`config.mk`:
```
export PLATFORM = ihp-sg13g2
export DESIGN_NAME = bcd_convert_seq
export DESIGN_NICKNAME = d
export VERILOG_FILES = /design/src/rtl/bcd_convert_seq.sv
export SDC_FILE = /design/constraint.sdc
export NUM_CORES = 1
export LEC_CHECK = 0
export BUFFER_PORTS_ARGS = -buffer_cell sg13g2_buf_2
export CAP_MARGIN = 15
export CORE_MARGIN = 20
export CORE_UTILIZATION = 46
export CTS_BUF_LIST = sg13g2_buf_4 sg13g2_buf_8 sg13g2_buf_16
export CTS_CLUSTER_SIZE = 8
export DETAILED_ROUTE_END_ITERATION = 16
export HOLD_SLACK_MARGIN = 0.02
export PLACE_DENSITY = 0.77
export SLEW_MARGIN = 30
export SYNTH_ARGS = -nofsm -noshare
export SYNTH_HDL_FRONTEND = slang
export SYNTH_SLANG_ARGS = --single-unit
```
`constraint.sdc`:
```
create_clock -name clk -period 2.9 [get_ports clk]
set_input_delay 0.145 -clock clk [delete_from_list [all_inputs] [get_ports clk]]
set_output_delay 0.145 -clock clk [all_outputs]
set_load 0.01 [all_outputs]
```
`src/rtl/bcd_convert_seq.sv`:
```
// Sequential binary-to-BCD converter (double-dabble), one input bit per clock.
// Valid/ready on both sides; optional two's-complement input and overflow flag.
module bcd_convert_seq #(
  parameter int WIDTH  = 8,
  parameter int DIGITS = 3,
  parameter bit SIGNED = 1'b0
) (
  input  logic                  clk,
  input  logic                  rst,
  input  logic                  in_valid,
  output logic                  in_ready,
  input  logic [WIDTH-1:0]      in_data,
  output logic                  out_valid,
  input  logic                  out_ready,
  output logic [4*DIGITS-1:0]   out_bcd,
  output logic                  out_neg,
  output logic                  out_ovf
);

  localparam int BW = 4 * DIGITS;
  localparam int CW = $clog2(WIDTH + 1);

  typedef enum logic [1:0] {IDLE, SHIFT, DONE} state_t;

  state_t          state_reg, state_next;
  logic [WIDTH-1:0] bin_reg;
  logic [BW-1:0]   bcd_reg;
  logic [BW-1:0]   bcd_adj;
  logic [BW-1:0]   bcd_shift;
  logic            ovf_reg;
  logic            neg_reg;
  logic [CW-1:0]   cnt_reg;

  logic            accept;
  logic            sign;
  logic [WIDTH-1:0] mag;
  logic            ovf_next;

  assign accept = (state_reg == IDLE) && in_valid && in_ready;

  // The most negative input negates to itself, which read unsigned is its magnitude.
  assign sign = SIGNED && in_data[WIDTH-1];
  assign mag  = sign ? (WIDTH'(0) - in_data) : in_data;

  generate
    for (genvar gi = 0; gi < DIGITS; gi++) begin : g_adj
      assign bcd_adj[4*gi +: 4] = (bcd_reg[4*gi +: 4] >= 4'd5) ?
                                  (bcd_reg[4*gi +: 4] + 4'd3) : bcd_reg[4*gi +: 4];
    end
  endgenerate

  assign bcd_shift = {bcd_adj[BW-2:0], bin_reg[WIDTH-1]};
  assign ovf_next  = ovf_reg | bcd_adj[BW-1];

  always_ff @(posedge clk or negedge rst) begin
    if (!rst) state_reg <= IDLE;
    else      state_reg <= state_next;
  end

  always_comb begin
    state_next = state_reg;
    case (state_reg)
      IDLE:    if (accept) state_next = SHIFT;
      SHIFT:   if (cnt_reg == CW'(1)) state_next = DONE;
      DONE:    if (out_ready) state_next = IDLE;
      default: state_next = IDLE;
    endcase
  end

  always_ff @(posedge clk or negedge rst) begin
    if (!rst) begin
      in_ready  <= 1'b0;
      out_valid <= 1'b0;
      out_bcd   <= '0;
      out_neg   <= 1'b0;
      out_ovf   <= 1'b0;
      bin_reg   <= '0;
      bcd_reg   <= '0;
      ovf_reg   <= 1'b0;
      neg_reg   <= 1'b0;
      cnt_reg   <= '0;
    end else begin
      in_ready <= (state_next == IDLE);
      case (state_reg)
        IDLE: begin
          if (accept) begin
            bin_reg <= mag;
            bcd_reg <= '0;
            ovf_reg <= 1'b0;
            neg_reg <= sign;
            cnt_reg <= CW'(WIDTH);
          end
        end
        SHIFT: begin
          bin_reg <= bin_reg << 1;
          bcd_reg <= bcd_shift;
          ovf_reg <= ovf_next;
          cnt_reg <= cnt_reg - CW'(1);
          // Result registers are written only on the final shift.
          if (cnt_reg == CW'(1)) begin
            out_bcd   <= bcd_shift;
            out_neg   <= neg_reg;
            out_ovf   <= ovf_next;
            out_valid <= 1'b1;
          end
        end
        DONE: begin
          if (out_ready) out_valid <= 1'b0;
        end
        default: ;
      endcase
    end
  end

endmodule

```
Word level (Yosys, flattened, before mapping)
Cells that the tools add are included.
Widths: inputs -> output; s select.
{"block": "totals", "ff_bits": 42, "elab_cells": 50, "input_bits": 12, "out_inout_bits": 16}
{"block": "op_classes", "bitwise": 1, "eq_ne": 6, "n_addsub": 4, "reduce_logical": 9, "magnitude_cmp": 3, "muxes": 18}
{"op": "$pmux 12 s2", "count": 1}
{"op": "$mux 4", "count": 4}
{"op": "$pmux 8 s2", "count": 1}
{"op": "$add 4x2->4 const B", "count": 3}
{"op": "$ge 4x3->1 const B", "count": 3}
{"op": "$mux 12", "count": 1}
{"op": "$mux 8", "count": 1}
{"op": "$pmux 4 s2", "count": 1}
{"op": "$mux 2", "count": 3}
{"op": "$ne 2x2->1 const B", "count": 3}
{"op": "$pmux 2 s3", "count": 1}
{"op": "$eq 4x1->1 const B", "count": 1}
{"op": "$logic_not 2->1", "count": 2}
{"op": "$pmux 1 s2", "count": 2}
{"op": "$reduce_and 2->1", "count": 2}
{"op": "$reduce_bool 2->1", "count": 2}
{"op": "$sub 4x1->4 const B", "count": 1}
{"op": "$mux 1", "count": 3}
{"op": "$reduce_and 3->1", "count": 1}
{"op": "$eq 2x1->1 const B", "count": 1}
{"op": "$eq 2x2->1 const B", "count": 1}
{"op": "$logic_and 1x1->1", "count": 2}
{"op": "$or 1x1->1", "count": 1}

Depth between registers and ports, before layout
Gate-level depths: netlist of the first run.
{"block": "logic_depth", "depth_word": 6, "ltp_mapped": 6, "mapped_depth_nobuf": 4}

Worst setup path after synthesis of the first run
Ideal clock, no wire load.
{"block": "synth_path", "kind": "register to register", "from": "register state_reg[0]", "to": "register out_bcd[0]", "path_stages_with_launch": 5, "slack_ns": 1.915, "path_buffers": 1, "synth_period_minus_slack_ns": 0.985, "arrival_time_ns": 0.867, "setup_ns": 0.118, "required_time_ns": 2.782, "cell_sequence": "dfrbpq_1 > nor2b_2 > nand4_1 > buf_4 > mux2_1"}
{"block": "synth_via", "elab_chain_cells": 2}
{"element": "start, declared", "line_no": "25", "source": "state_t state_reg, state_next;"}
{"element": "start signal, assigned", "line_no": "57", "source": "else state_reg <= state_next;"}
{"element": "$eq 2x1->1", "line_no": "84", "source": "case (state_reg)"}
{"element": "$reduce_and 2->1 (no source line)"}
{"element": "end signal, assigned", "line_no": "101", "source": "out_bcd <= bcd_shift;"}
{"element": "end, declared", "line_no": "15", "source": "output logic [4*DIGITS-1:0] out_bcd,"}
No other way between the ends.
A chain may end at the register's enable or synchronous reset.

Final worst setup path of the first run
Same ends and word-level chain as after synthesis.

==> results of run 1 <==
==> per-layer routing <==
| layer | global-route usage [%] | share of wire (%) | up-vias |
|---|---|---|---|
| Metal5 | 0 | 0 | - |
| Metal4 | 0 | 1.9 | 0 |
| Metal3 | 8.52 | 46 | 32 |
| Metal2 | 13.1 | 53 | 658 |
| Metal1 | - | - | 814 |
==> worst max path at each step <==
| stage | to | slack, ns | cells past startpoint |
|---|---|---|---|
| finish | out_bcd[0]$_DFFE_PN0P_ | 1.53 | 5 |
| global route | out_bcd[3]$_DFFE_PN0P_ | 1.42 | 5 |
| CTS | out_bcd[0]$_DFFE_PN0P_ | 1.53 | 5 |
| detailed placement | out_bcd[0]$_DFFE_PN0P_ | 1.54 | 5 |
| global placement | out_bcd[0]$_DFFE_PN0P_ | 1.59 | 5 |
| floorplan | out_bcd[0]$_DFFE_PN0P_ | 1.91 | 4 |
==> through the flow <==
stage	hold WS, ns	util, %	total power, mW
floorplan	0.242	-	1.57
global placement	0.274	52.4	1.74
detailed placement	0.278	52.4	1.76
CTS	0.0937	54.7	2.01
global route	0.0826	54.7	2.12
finish	0.100	54.7	2.00
==> synth_stat cells, types with 2 or more instances <==
master / count / share of area (%)
xnor2_1: 4 / 1.6
nor3_1: 5 / 1.3
o21ai_1: 36 / 9.2
nor2b_1: 6 / 1.5
buf_4: 2 / 0.82
inv_1: 21 / 3.2
and3_1: 2 / 0.72
a21oi_1: 12 / 3.1
nand3b_1: 2 / 0.72
nand2_1: 15 / 3.1
buf_1: 8 / 1.6
mux2_1: 8 / 4.1
or2_1: 3 / 0.77
nor2_1: 14 / 2.9
dfrbpq_1: 42 / 58
a22oi_1: 12 / 3.7
a21o_1: 2 / 0.72
nand2b_1: 4 / 1.0
==> cells by family after synthesis <==
logic type                synth area share [%]
muxes                                     4.09
xor gates and xnor gates                  1.64
other                                    0.205
and+or+nand+nor                           13.5
DFF                                       58.0
buffers and inverters                     5.93
AOI/OAI and AO/OA                         16.7
==> worst max-delay path: cells and delay by family, from the launching register on <==
| kind | cells | cell delay [ns] |
|---|---|---|
| buffers and inverters | 2 | 0.39 |
| flip-flops | 1 | 0.25 |
| multiplexers | 1 | 0.16 |
| AND/OR/NAND/NOR | 2 | 0.46 |
==> power by group through the flow <==
stage	registers [mW]	clock network (mW)	logic, mW
global route	1.22	0.275	0.624
floorplan	1.19	0	0.375
global placement	1.21	0	0.535
finish	1.20	0.248	0.552
CTS	1.20	0.253	0.556
detailed placement	1.21	0	0.549
==> layout make-up <==
cell class / instances / area [um^2] / area share (%)
Tie cell: 1 / 7.26 / 0.183
Inverter: 21 / 114 / 2.88
Clock inverter: 6 / 32.7 / 0.822
Clock buffer: 9 / 131 / 3.29
Multi-Input combinational cell: 130 / 1270 / 32.0
Sequential cell: 42 / 2060 / 51.8
Timing Repair Buffer: 43 / 359 / 9.04
==> summary.md, run 1 <==
| Metric | Value |
|---|---|
| Slowest stage delay, CP | `approximately 0.32 ns` |
| Drt pass-1 iters | `4` |
| DRC viols | `0` |
| Mapped cell area | `3550 um^2` |
| Reg2Reg Setup Slack | `around 1.5 ns` |
| Clock Tree Root | `buf_4` |
| Vias | `1504` |
| Worst setup margin | `between 1.5 and 2 ns` |
| CTS resizes | `0` |
| CP max stage cell | `nand4_1` |
| Final setup violation count | `0` |
| Fin nets | `260` |
| WL/cell | `around 23 um` |
| Period utilization | `47.1%` |
| Most common cell after layout, fill and taps aside | `dfrbpq_1` |
| Reg2Reg Launch Point | `state_reg[0]$_DFF_PN0_` |
| Vias in the first global route | `about 1600` |
| Register bit total from synthesis | `42` |
| Filler instances | `422` |
| LEAKAGE | `between 200 and 250 nW` |
| Max_slew headroom | `86.4%` |
| Post-CTS Setup Bufs | `0` |
| Gr ovfl total | `0` |
| Worst-path clk slew | `~0.04 ns` |
| # Taps | `0` |
| Peak supply drop | `between 3 and 4 mV` |
| Power per cell area | `about 500 nW/um^2` |
| WS Path Type | `reg2reg` |
| Worst-margin pin slew | `roughly 0.34 ns` |
| Final Hold Viols | `0` |
| Count of cell types in the netlist | `25` |
| Max-fanout violation count | `0` |
| Worst r2r path cells | `5` |
| Post-synthesis sequential area ratio | `a little under 60%` |
| Fin area | `3970 um^2` |
| TritonCTS clock tree | `built` |
| Port Buf Inserts | `26` |
| Clock power share | `between 10% and 20%` |
| Placed cell areas | `3810 um^2` |
| Initial DRC Count | `just under 60` |
| Clock Sinks | `42` |
| Initial Util | `between 40% and 50%` |
| Max-Cap Viols | `0` |
| Yosys warning count | `1` |
| Ant diodes | `0` |
| CP endpoint kind | `register` |
| IO Pins | `28` |
| Layout overhead on the synthesized area | `12.0%` |
| Chip width | `approximately 130 um` |
| Run status | `finished clean` |
| Detail Route Metal3 WL | `about 2600 um` |
| Final Max Slew Viols | `0` |
| Arr. time, crit path | `around 1.5 ns` |
| First-pass GRT wire length | `~9400 um` |
| Most frequent cells in the layout | `dfrbpq_1, o21ai_1, inv_1, buf_2, buf_1` |
| Worst Skew | `about 0.0072 ns` |
| Hold Crit Class | `in2async` |
| Hpwl dp | `4410 um` |
| CP Launch Type | `register` |
| Placement Setup Slack | `around 1.5 ns` |
| Sw Pwr | `about 0.55 mW` |
| Non-Filler Instances | `252` |
| Final ANT Viol Nets | `0` |
| TritonCTS buffer count | `9` |
| Final WL | `approximately 5800 um` |
| Placer Congestion | `a little over 0.5` |
| Crit path max fanout | `8` |
| Die height | `128 um` |
| Via/cell ratio | `between 5 and 6` |
| Largest net degree at the start of global routing | `9` |
| Die area | `between 15000 and 20000 um^2` |
| Cells after Synth | `205` |
| Final setup TNS | `0 ns` |
| Worst path most repeated cell | `buf_1` |
| Synth Net Count | `~220` |
| Metal2 Wirelength | `slightly above 3000 um` |
| Share of layout cells above drive strength 1 | `between 10 and 15%` |
| Crit path from | `state_reg[0]$_DFF_PN0_` |
| Tot GR Track Use | `between 5 and 6%` |
| DR WL Metal4 | `roughly 110 um` |
| Avg Inst Size Synth | `about 17 um^2` |
| Dpl cells | `between 200 and 250` |
| Worst-skew pair later-pin latency | `between 0.2 and 0.25 ns` |
| Pint | `between 1 and 1.5 mW` |
| Critical-path cell list | `nor2b_2, nand4_1, buf_1, buf_1, mux2_1` |
| Std cell rows | `22` |
| CORE AREA | `between 7000 and 8000 um^2` |
| Data required time of the worst path | `3.01 ns` |
| Seq pwr share | `60.1%` |
| Main synth FF type | `dfrbpq_1` |
| Max frequency | `732 MHz` |
| RSZ-0062 raised after global routing | `false` |
| H-tree depth | `3` |
| Clock buffer depth | `2` |
| Hold_buf cts | `0` |
| Period minus WS final | `1.37 ns` |
| Reg-to-reg critical path endpoint | `out_bcd[0]$_DFFE_PN0P_` |
| Logic pwr share | `roughly 28%` |
| Initial antenna violation count | `0` |
| Switching share of power | `about 28%` |
No activity file was read; power rests on OpenSTA's default activity.
==> inputs of run 2 (changes only) <==
--- a/config.mk
+++ b/config.mk
@@ -13,7 +13,7 @@
 export CTS_CLUSTER_SIZE = 8
 export DETAILED_ROUTE_END_ITERATION = 16
 export HOLD_SLACK_MARGIN = 0.02
-export PLACE_DENSITY = 0.77
+export PLACE_DENSITY = 0.79
 export SLEW_MARGIN = 30
 export SYNTH_ARGS = -nofsm -noshare
 export SYNTH_HDL_FRONTEND = slang
==> constraint.sdc (replaced) <==
create_clock -name clk -period 1.2 [get_ports clk]
set_input_delay 0.06 -clock clk [delete_from_list [all_inputs] [get_ports clk]]
set_output_delay 0.06 -clock clk [all_outputs]
set_load 0.01 [all_outputs]
==> run 2 against run 1 <==
Wire length grew 3.2%. Clock skew grew 0.0011 ns. Clock-buffer cell count is the same. Combinational power grew 140%. Clock power grew 140%. Cell count grew 5.6%. Setup slack lost 1.4 ns. First-iteration DRC count shrank 38%. Critical endpoint is now out_bcd[5]$_DFFE_PN0P_. Largest cell class unchanged.
==> summary.md, run 2 (same netlist as run 1, synthesis figures left out) <==
| Metric | Value |
|---|---|
| Vias | `1528 (+1.6%)` |
| Drt pass-1 iters | `4 (unchanged)` |
| Final ANT Viol Nets | `0 (unchanged)` |
| # Taps | `0 (unchanged)` |
| Period minus WS final | `1.06 ns (-0.304 ns)` |
| Post-route core utilization | `57.1% (+2.4 points)` |
| TritonCTS clock tree | `built` |
| Layout overhead on the synthesized area | `16.9%` |
| CP Launch Type | `register` |
| Worst-skew pair later-pin latency | `0.23 ns (about the same)` |
| Dpl cells | `244 (+3.0%)` |
| DRC viols | `0 (unchanged)` |
| CORE AREA | `7260 um^2 (unchanged)` |
| Non-Filler Instances | `266 (+5.6%)` |
| Placed cell areas | `3870 um^2 (+1.5%)` |
| Tot GR Track Use | `5.40% (+0.12 points)` |
| Placer Congestion | `0.485 (-4.2%)` |
| Final WL | `5970 um (+3.2%)` |
| H-tree depth | `3 (unchanged)` |
| Ant diodes | `0 (unchanged)` |
| Initial antenna violation count | `0 (unchanged)` |
| Max frequency | `941 MHz (+29%)` |
| IO Pins | `28 (unchanged)` |
| Most frequent cells in the layout | `dfrbpq_1, o21ai_1, buf_2, inv_1, buf_1` |
| Worst Skew | `0.00830 ns (+0.00107 ns)` |
| Fin area | `4150 um^2 (+4.3%)` |
| Initial DRC Count | `36 (-38%)` |
| Final setup TNS | `0 ns (unchanged)` |
| Initial Util | `48.8% (unchanged)` |
| Vias in the first global route | `1631 (+4.4%)` |
| Gr ovfl total | `0 (unchanged)` |
| Worst-margin pin slew | `0.210 ns (-0.130 ns)` |
| Clock buffer depth | `2 (unchanged)` |
| Share of layout cells above drive strength 1 | `15.0% (+0.75 points)` |
| Final setup violation count | `0 (unchanged)` |
| RSZ-0062 raised after global routing | `false` |
| Period utilization | `88.5% (+41 points)` |
| Max-fanout violation count | `0 (unchanged)` |
| CP endpoint kind | `register` |
| Hold WS | `0.0453 ns (-0.0552 ns)` |
| Port Buf Inserts | `26 (unchanged)` |
| Largest net degree at the start of global routing | `9 (unchanged)` |
| Power per cell area | `1170 nW/um^2 (+130%)` |
| Final Hold Viols | `0 (unchanged)` |
| Crit path max fanout | `7 (-1)` |
| Most common cell after layout, fill and taps aside | `dfrbpq_1` |
| Final Max Slew Viols | `0 (unchanged)` |
| Hpwl dp | `4390 um (-0.54%)` |
| Peak supply drop | `9.70 mV (+160%)` |
| Chip width | `128 um (unchanged)` |
| Clock Tree Root | `buf_4` |
| Fin nets | `274 (+5.4%)` |
| Clock Sinks | `42 (unchanged)` |
| Filler instances | `406 (-3.8%)` |
| Reg2Reg Setup Slack | `0.14 ns (-1.40 ns)` |
| Data required time of the worst path | `1.29 ns (-1.72 ns)` |
| TritonCTS buffer count | `9 (unchanged)` |
| First-pass GRT wire length | `9640 um (+2.8%)` |
| Die area | `16300 um^2 (unchanged)` |
| Via/cell ratio | `5.74 (-3.8%)` |
| Max_slew headroom | `91.6% (+5.2 points)` |
| Die height | `128 um (unchanged)` |
| Max-Cap Viols | `0 (unchanged)` |
| Arr. time, crit path | `1.15 ns (-0.33 ns)` |
| Run status | `finished clean` |
| Placement Setup Slack | `0.151 ns (-1.39 ns)` |
| WS Path Type | `reg2reg` |
| Post-CTS Setup Bufs | `0 (unchanged)` |
| Tot Pwr | `4.87 mW (+140%)` |
| WL/cell | `22.4 um (-2.2%)` |
| Worst setup margin | `0.138 ns (-1.40 ns)` |
| Worst-path clk slew | `0.05 ns (about the same)` |
| LEAKAGE | `216 nW (-1.8%)` |
| Std cell rows | `22 (unchanged)` |
| Hold Crit Class | `in2reg` |
==> run 2: cell types whose count changed in the layout (fill, tap and decap cells not counted), sizes merged <==
cell         change
buf              +7
dlygate4sd3      +7
==> run 2: report_power, final <==
group          switching, mW  internal, mW  total [mW]
Sequential             0.280          2.62        2.90
Clock                  0.317         0.290       0.607
Combinational          0.732         0.622        1.35
Total                   1.33          3.54        4.87
==> run 2: worst paths after layout <==
| kind | start | endpoint | cells after the start |
|---|---|---|---|
| setup / recovery | state_reg[0]$_DFF_PN0_ | out_bcd[5]$_DFFE_PN0P_ | 5 |
| hold / removal | in_data[5] | bin_reg[5]$_DFFE_PN0P_ | 3 |
| setup reg to reg | state_reg[0]$_DFF_PN0_ | out_bcd[5]$_DFFE_PN0P_ | 5 |
| hold reg to reg | out_bcd[6]$_DFFE_PN0P_ | out_bcd[6]$_DFFE_PN0P_ | 2 |
| min in group asynchronous | rst | state_reg[1]$_DFF_PN0_ | 1 |
| max in group asynchronous | rst | out_valid$_DFFE_PN0P_ | 3 |
==> run 2: what timing repair did <==
action                    CTS  global route
hold endpoints to repair    2             5
gates resized for setup     0             0
hold buffers                2             5
==> run 2: cell type report <==
class | instances | area [um^2] | area share, %
flip-flops and latches | 42 | 2060 | 49.6
multi-input cells | 130 | 1270 | 30.7
repair buffers | 57 | 532 | 12.8
clock buffers | 9 | 131 | 3.15
inverters | 21 | 114 | 2.76
clock inverters | 6 | 32.7 | 0.788
tie cells | 1 | 7.26 | 0.175
==> run 2: metal layers <==
metal   wire, um  vias up  GRT usage [%]
Metal5         0        -              0
Metal3      2620       19           8.96
Metal4        68        0              0
Metal2      3280      659           13.1
Metal1         -      850              -
==> run 2: critical path: stages, from the launching register on <==
cell and delay [ns]:
dfrbpq_1 0.24, nor2b_2 0.14, nand4_1 0.13, buf_1 0.17, buf_1 0.13, o21ai_1 0.10
==> inputs of run 3 (changes only) <==
--- a/config.mk
+++ b/config.mk
@@ -13,7 +13,7 @@
 export CTS_CLUSTER_SIZE = 8
 export DETAILED_ROUTE_END_ITERATION = 16
 export HOLD_SLACK_MARGIN = 0.02
-export PLACE_DENSITY = 0.79
+export PLACE_DENSITY = 0.7
 export SLEW_MARGIN = 30
 export SYNTH_ARGS = -nofsm -noshare
 export SYNTH_HDL_FRONTEND = slang
==> run 3 against run 2 <==
Global-route usage is essentially flat. Setup slack lost 0.018 ns. Die area is the same. Highest routed layer unchanged. Sequential share of layout area grew 0.37 points. Critical endpoint is now bin_reg[4]$_DFFE_PN0P_. Critical path type unchanged. Largest cell class unchanged. Cell area shrank 0.74%. Combinational power is essentially flat. Via count shrank 0.33%.
==> summary.md, run 3 (same netlist as run 1, synthesis figures left out) <==
| Metric | Value |
|---|---|
| Final setup TNS | `0 ns (unchanged)` |
| Dpl cells | `243 (-0.41%)` |
| Reg2Reg Launch Point | `state_reg[1]$_DFF_PN0_` |
| Logic pwr share | `27.7% (about the same)` |
| Highest routed layer | `Metal4` |
| DRC viols | `0 (unchanged)` |
| Non-Filler Instances | `264 (-0.75%)` |
| Crit path from | `state_reg[1]$_DFF_PN0_` |
| Critical-path cell list | `buf_1, or2_1, buf_1, a22oi_1, o21ai_1` |
| Final WL | `5940 um (-0.40%)` |
| Port Buf Inserts | `26 (unchanged)` |
| Data required time of the worst path | `1.30 ns (about the same)` |
| H-tree depth | `3 (unchanged)` |
| Crit path max fanout | `8 (+1)` |
| Seq pwr share | `59.7% (about the same)` |
| Largest net degree at the start of global routing | `9 (unchanged)` |
| Worst-path clk slew | `0.04 ns (about the same)` |
| Clock Sinks | `42 (unchanged)` |
| Filler instances | `397 (-2.2%)` |
| TritonCTS buffer count | `9 (unchanged)` |
| Worst setup margin | `0.119 ns (-0.0185 ns)` |
| First-pass GRT wire length | `9550 um (-0.96%)` |
| Final Hold Viols | `0 (unchanged)` |
| CP endpoint kind | `register` |
| Vias | `1523 (-0.33%)` |
| Ant diodes | `0 (unchanged)` |
| Clock buffer depth | `2 (unchanged)` |
| Worst path buffer plus inverter count | `2 (unchanged)` |
| Gr ovfl total | `0 (unchanged)` |
| Worst-skew pair later-pin latency | `0.23 ns (about the same)` |
| Most common cell after layout, fill and taps aside | `dfrbpq_1` |
| Max_slew headroom | `91.0% (-0.57 points)` |
| Slowest stage delay, CP | `0.23 ns (about the same)` |
| CP delay by family, top | `buffers and inverters` |
| CP Launch Type | `register` |
| Initial antenna violation count | `0 (unchanged)` |
| CP max stage cell | `dfrbpq_1` |
| Detail Route Metal3 WL | `2710 um (+3.3%)` |
| TritonCTS clock tree | `built` |
| Placer Congestion | `0.476 (-1.8%)` |
| Final ANT Viol Nets | `0 (unchanged)` |
| Initial Util | `48.8% (unchanged)` |
| CTS resizes | `0 (unchanged)` |
| RSZ-0062 raised after global routing | `false` |
| DR WL Metal4 | `77 um (+13%)` |
| Worst Skew | `0.00433 ns (-0.00397 ns)` |
| Tot Pwr | `4.85 mW (-0.29%)` |
| Clock Tree Root | `buf_4` |
| Pint | `3.53 mW (-0.23%)` |
| LEAKAGE | `219 nW (+1.3%)` |
| Drt pass-1 iters | `4 (unchanged)` |
| Period utilization | `90.1% (+1.5 points)` |
| Metal2 Wirelength | `3160 um (-3.6%)` |
| Chip width | `128 um (unchanged)` |
| Hpwl dp | `4410 um (+0.36%)` |
| Placement Setup Slack | `0.127 ns (-0.0237 ns)` |
| Share of layout cells above drive strength 1 | `13.6% (-1.4 points)` |
| Peak supply drop | `7.49 mV (-23%)` |
| Period minus WS final | `1.08 ns (+0.0185 ns)` |
| Max-fanout violation count | `0 (unchanged)` |
| Final setup violation count | `0 (unchanged)` |
| Vias in the first global route | `1574 (-3.5%)` |
| Max-Cap Viols | `0 (unchanged)` |
| Most frequent cells in the layout | `dfrbpq_1, o21ai_1, inv_1, buf_2, buf_1` |
| Beginning of the worst hold path | `out_ready` |
| # Taps | `0 (unchanged)` |
| IO Pins | `28 (unchanged)` |
| Sw Pwr | `1.32 mW (-0.46%)` |
| Die area | `16300 um^2 (unchanged)` |
| Final Max Slew Viols | `0 (unchanged)` |
| Worst path most repeated cell | `buf_1` |
| WL/cell | `22.5 um (+0.35%)` |
| Switching share of power | `27.3% (-0.047 points)` |
| Layout overhead on the synthesized area | `16.0%` |
| Run status | `finished clean` |
| Post-route core utilization | `56.6% (-0.42 points)` |
| WS Path Type | `reg2reg` |
| Arr. time, crit path | `1.18 ns (+0.03 ns)` |
| Via/cell ratio | `5.77 (+0.43%)` |
| Worst-margin pin slew | `0.225 ns (+0.0143 ns)` |
| Initial DRC Count | `75 (+110%)` |
| Die height | `128 um (unchanged)` |
| Max frequency | `925 MHz (-1.7%)` |
| Std cell rows | `22 (unchanged)` |
| Clock power share | `12.5% (about the same)` |
| Power per cell area | `1180 nW/um^2 (+0.46%)` |
| Fin nets | `272 (-0.73%)` |
| Hold Crit Class | `in2reg` |
| CORE AREA | `7260 um^2 (unchanged)` |
| Tot GR Track Use | `5.43% (+0.038 points)` |
-- run 3: power by group through the flow --
stage,clock (mW),sequential [mW],combinational (mW)
floorplan,0,2.89,0.905
global placement,0,2.92,1.32
detailed placement,0,2.93,1.35
CTS,0.629,2.90,1.36
global route,0.686,2.95,1.53
finish,0.607,2.90,1.35
-- run 3: tightest hold or removal path, cell delays in order --
cell and delay [ns]:
buf_2 0.06, nor3_1 0.04, nand2b_1 0.07
-- run 3: layout make-up --
cell class	instances	area, um^2	area share (%)
clock inverters	6	32.7	0.794
inverters	21	114	2.78
tie cells	1	7.26	0.176
flip-flops and latches	42	2060	50.0
repair buffers	55	501	12.2
clock buffers	9	131	3.17
multi-input cells	130	1270	30.9
-- run 3: final timing paths --
kind | slack, ns | depth (start not counted) | end
worst max-delay path | 0.12 | 5 | bin_reg[4]$_DFFE_PN0P_
worst min-delay path | 0.04 | 3 | state_reg[1]$_DFF_PN0_
worst max register to register | 0.12 | 5 | bin_reg[4]$_DFFE_PN0P_
worst min register to register | 0.29 | 2 | out_bcd[6]$_DFFE_PN0P_
max in group asynchronous | 0.83 | 2 | bcd_reg[6]$_DFFE_PN0P_
min in group asynchronous | 0.07 | 1 | in_ready$_DFF_PN0_
-- run 3: stage by stage --
step / cell area [um^2] / hold WS [ns]
after CTS: 4080 / 0.0227
after global routing: 4120 / 0.0215
after floorplan: 3550 / 0.157
after detailed placement: 3850 / 0.243
final: 4120 / 0.0418
after global placement: 3850 / 0.244
-- run 3: what timing repair did --
| action | in CTS | in global routing |
|---|---|---|
| hold buffers | 4 | 2 |
| endpoints found under the hold margin | 4 | 2 |
| setup buffers | 0 | 0 |
-- run 3: routing by layer --
metal,track usage [%],up-vias
Metal2,12.9,663
Metal1,-,837
Metal3,9.27,23
Metal5,0,-
Metal4,0,0
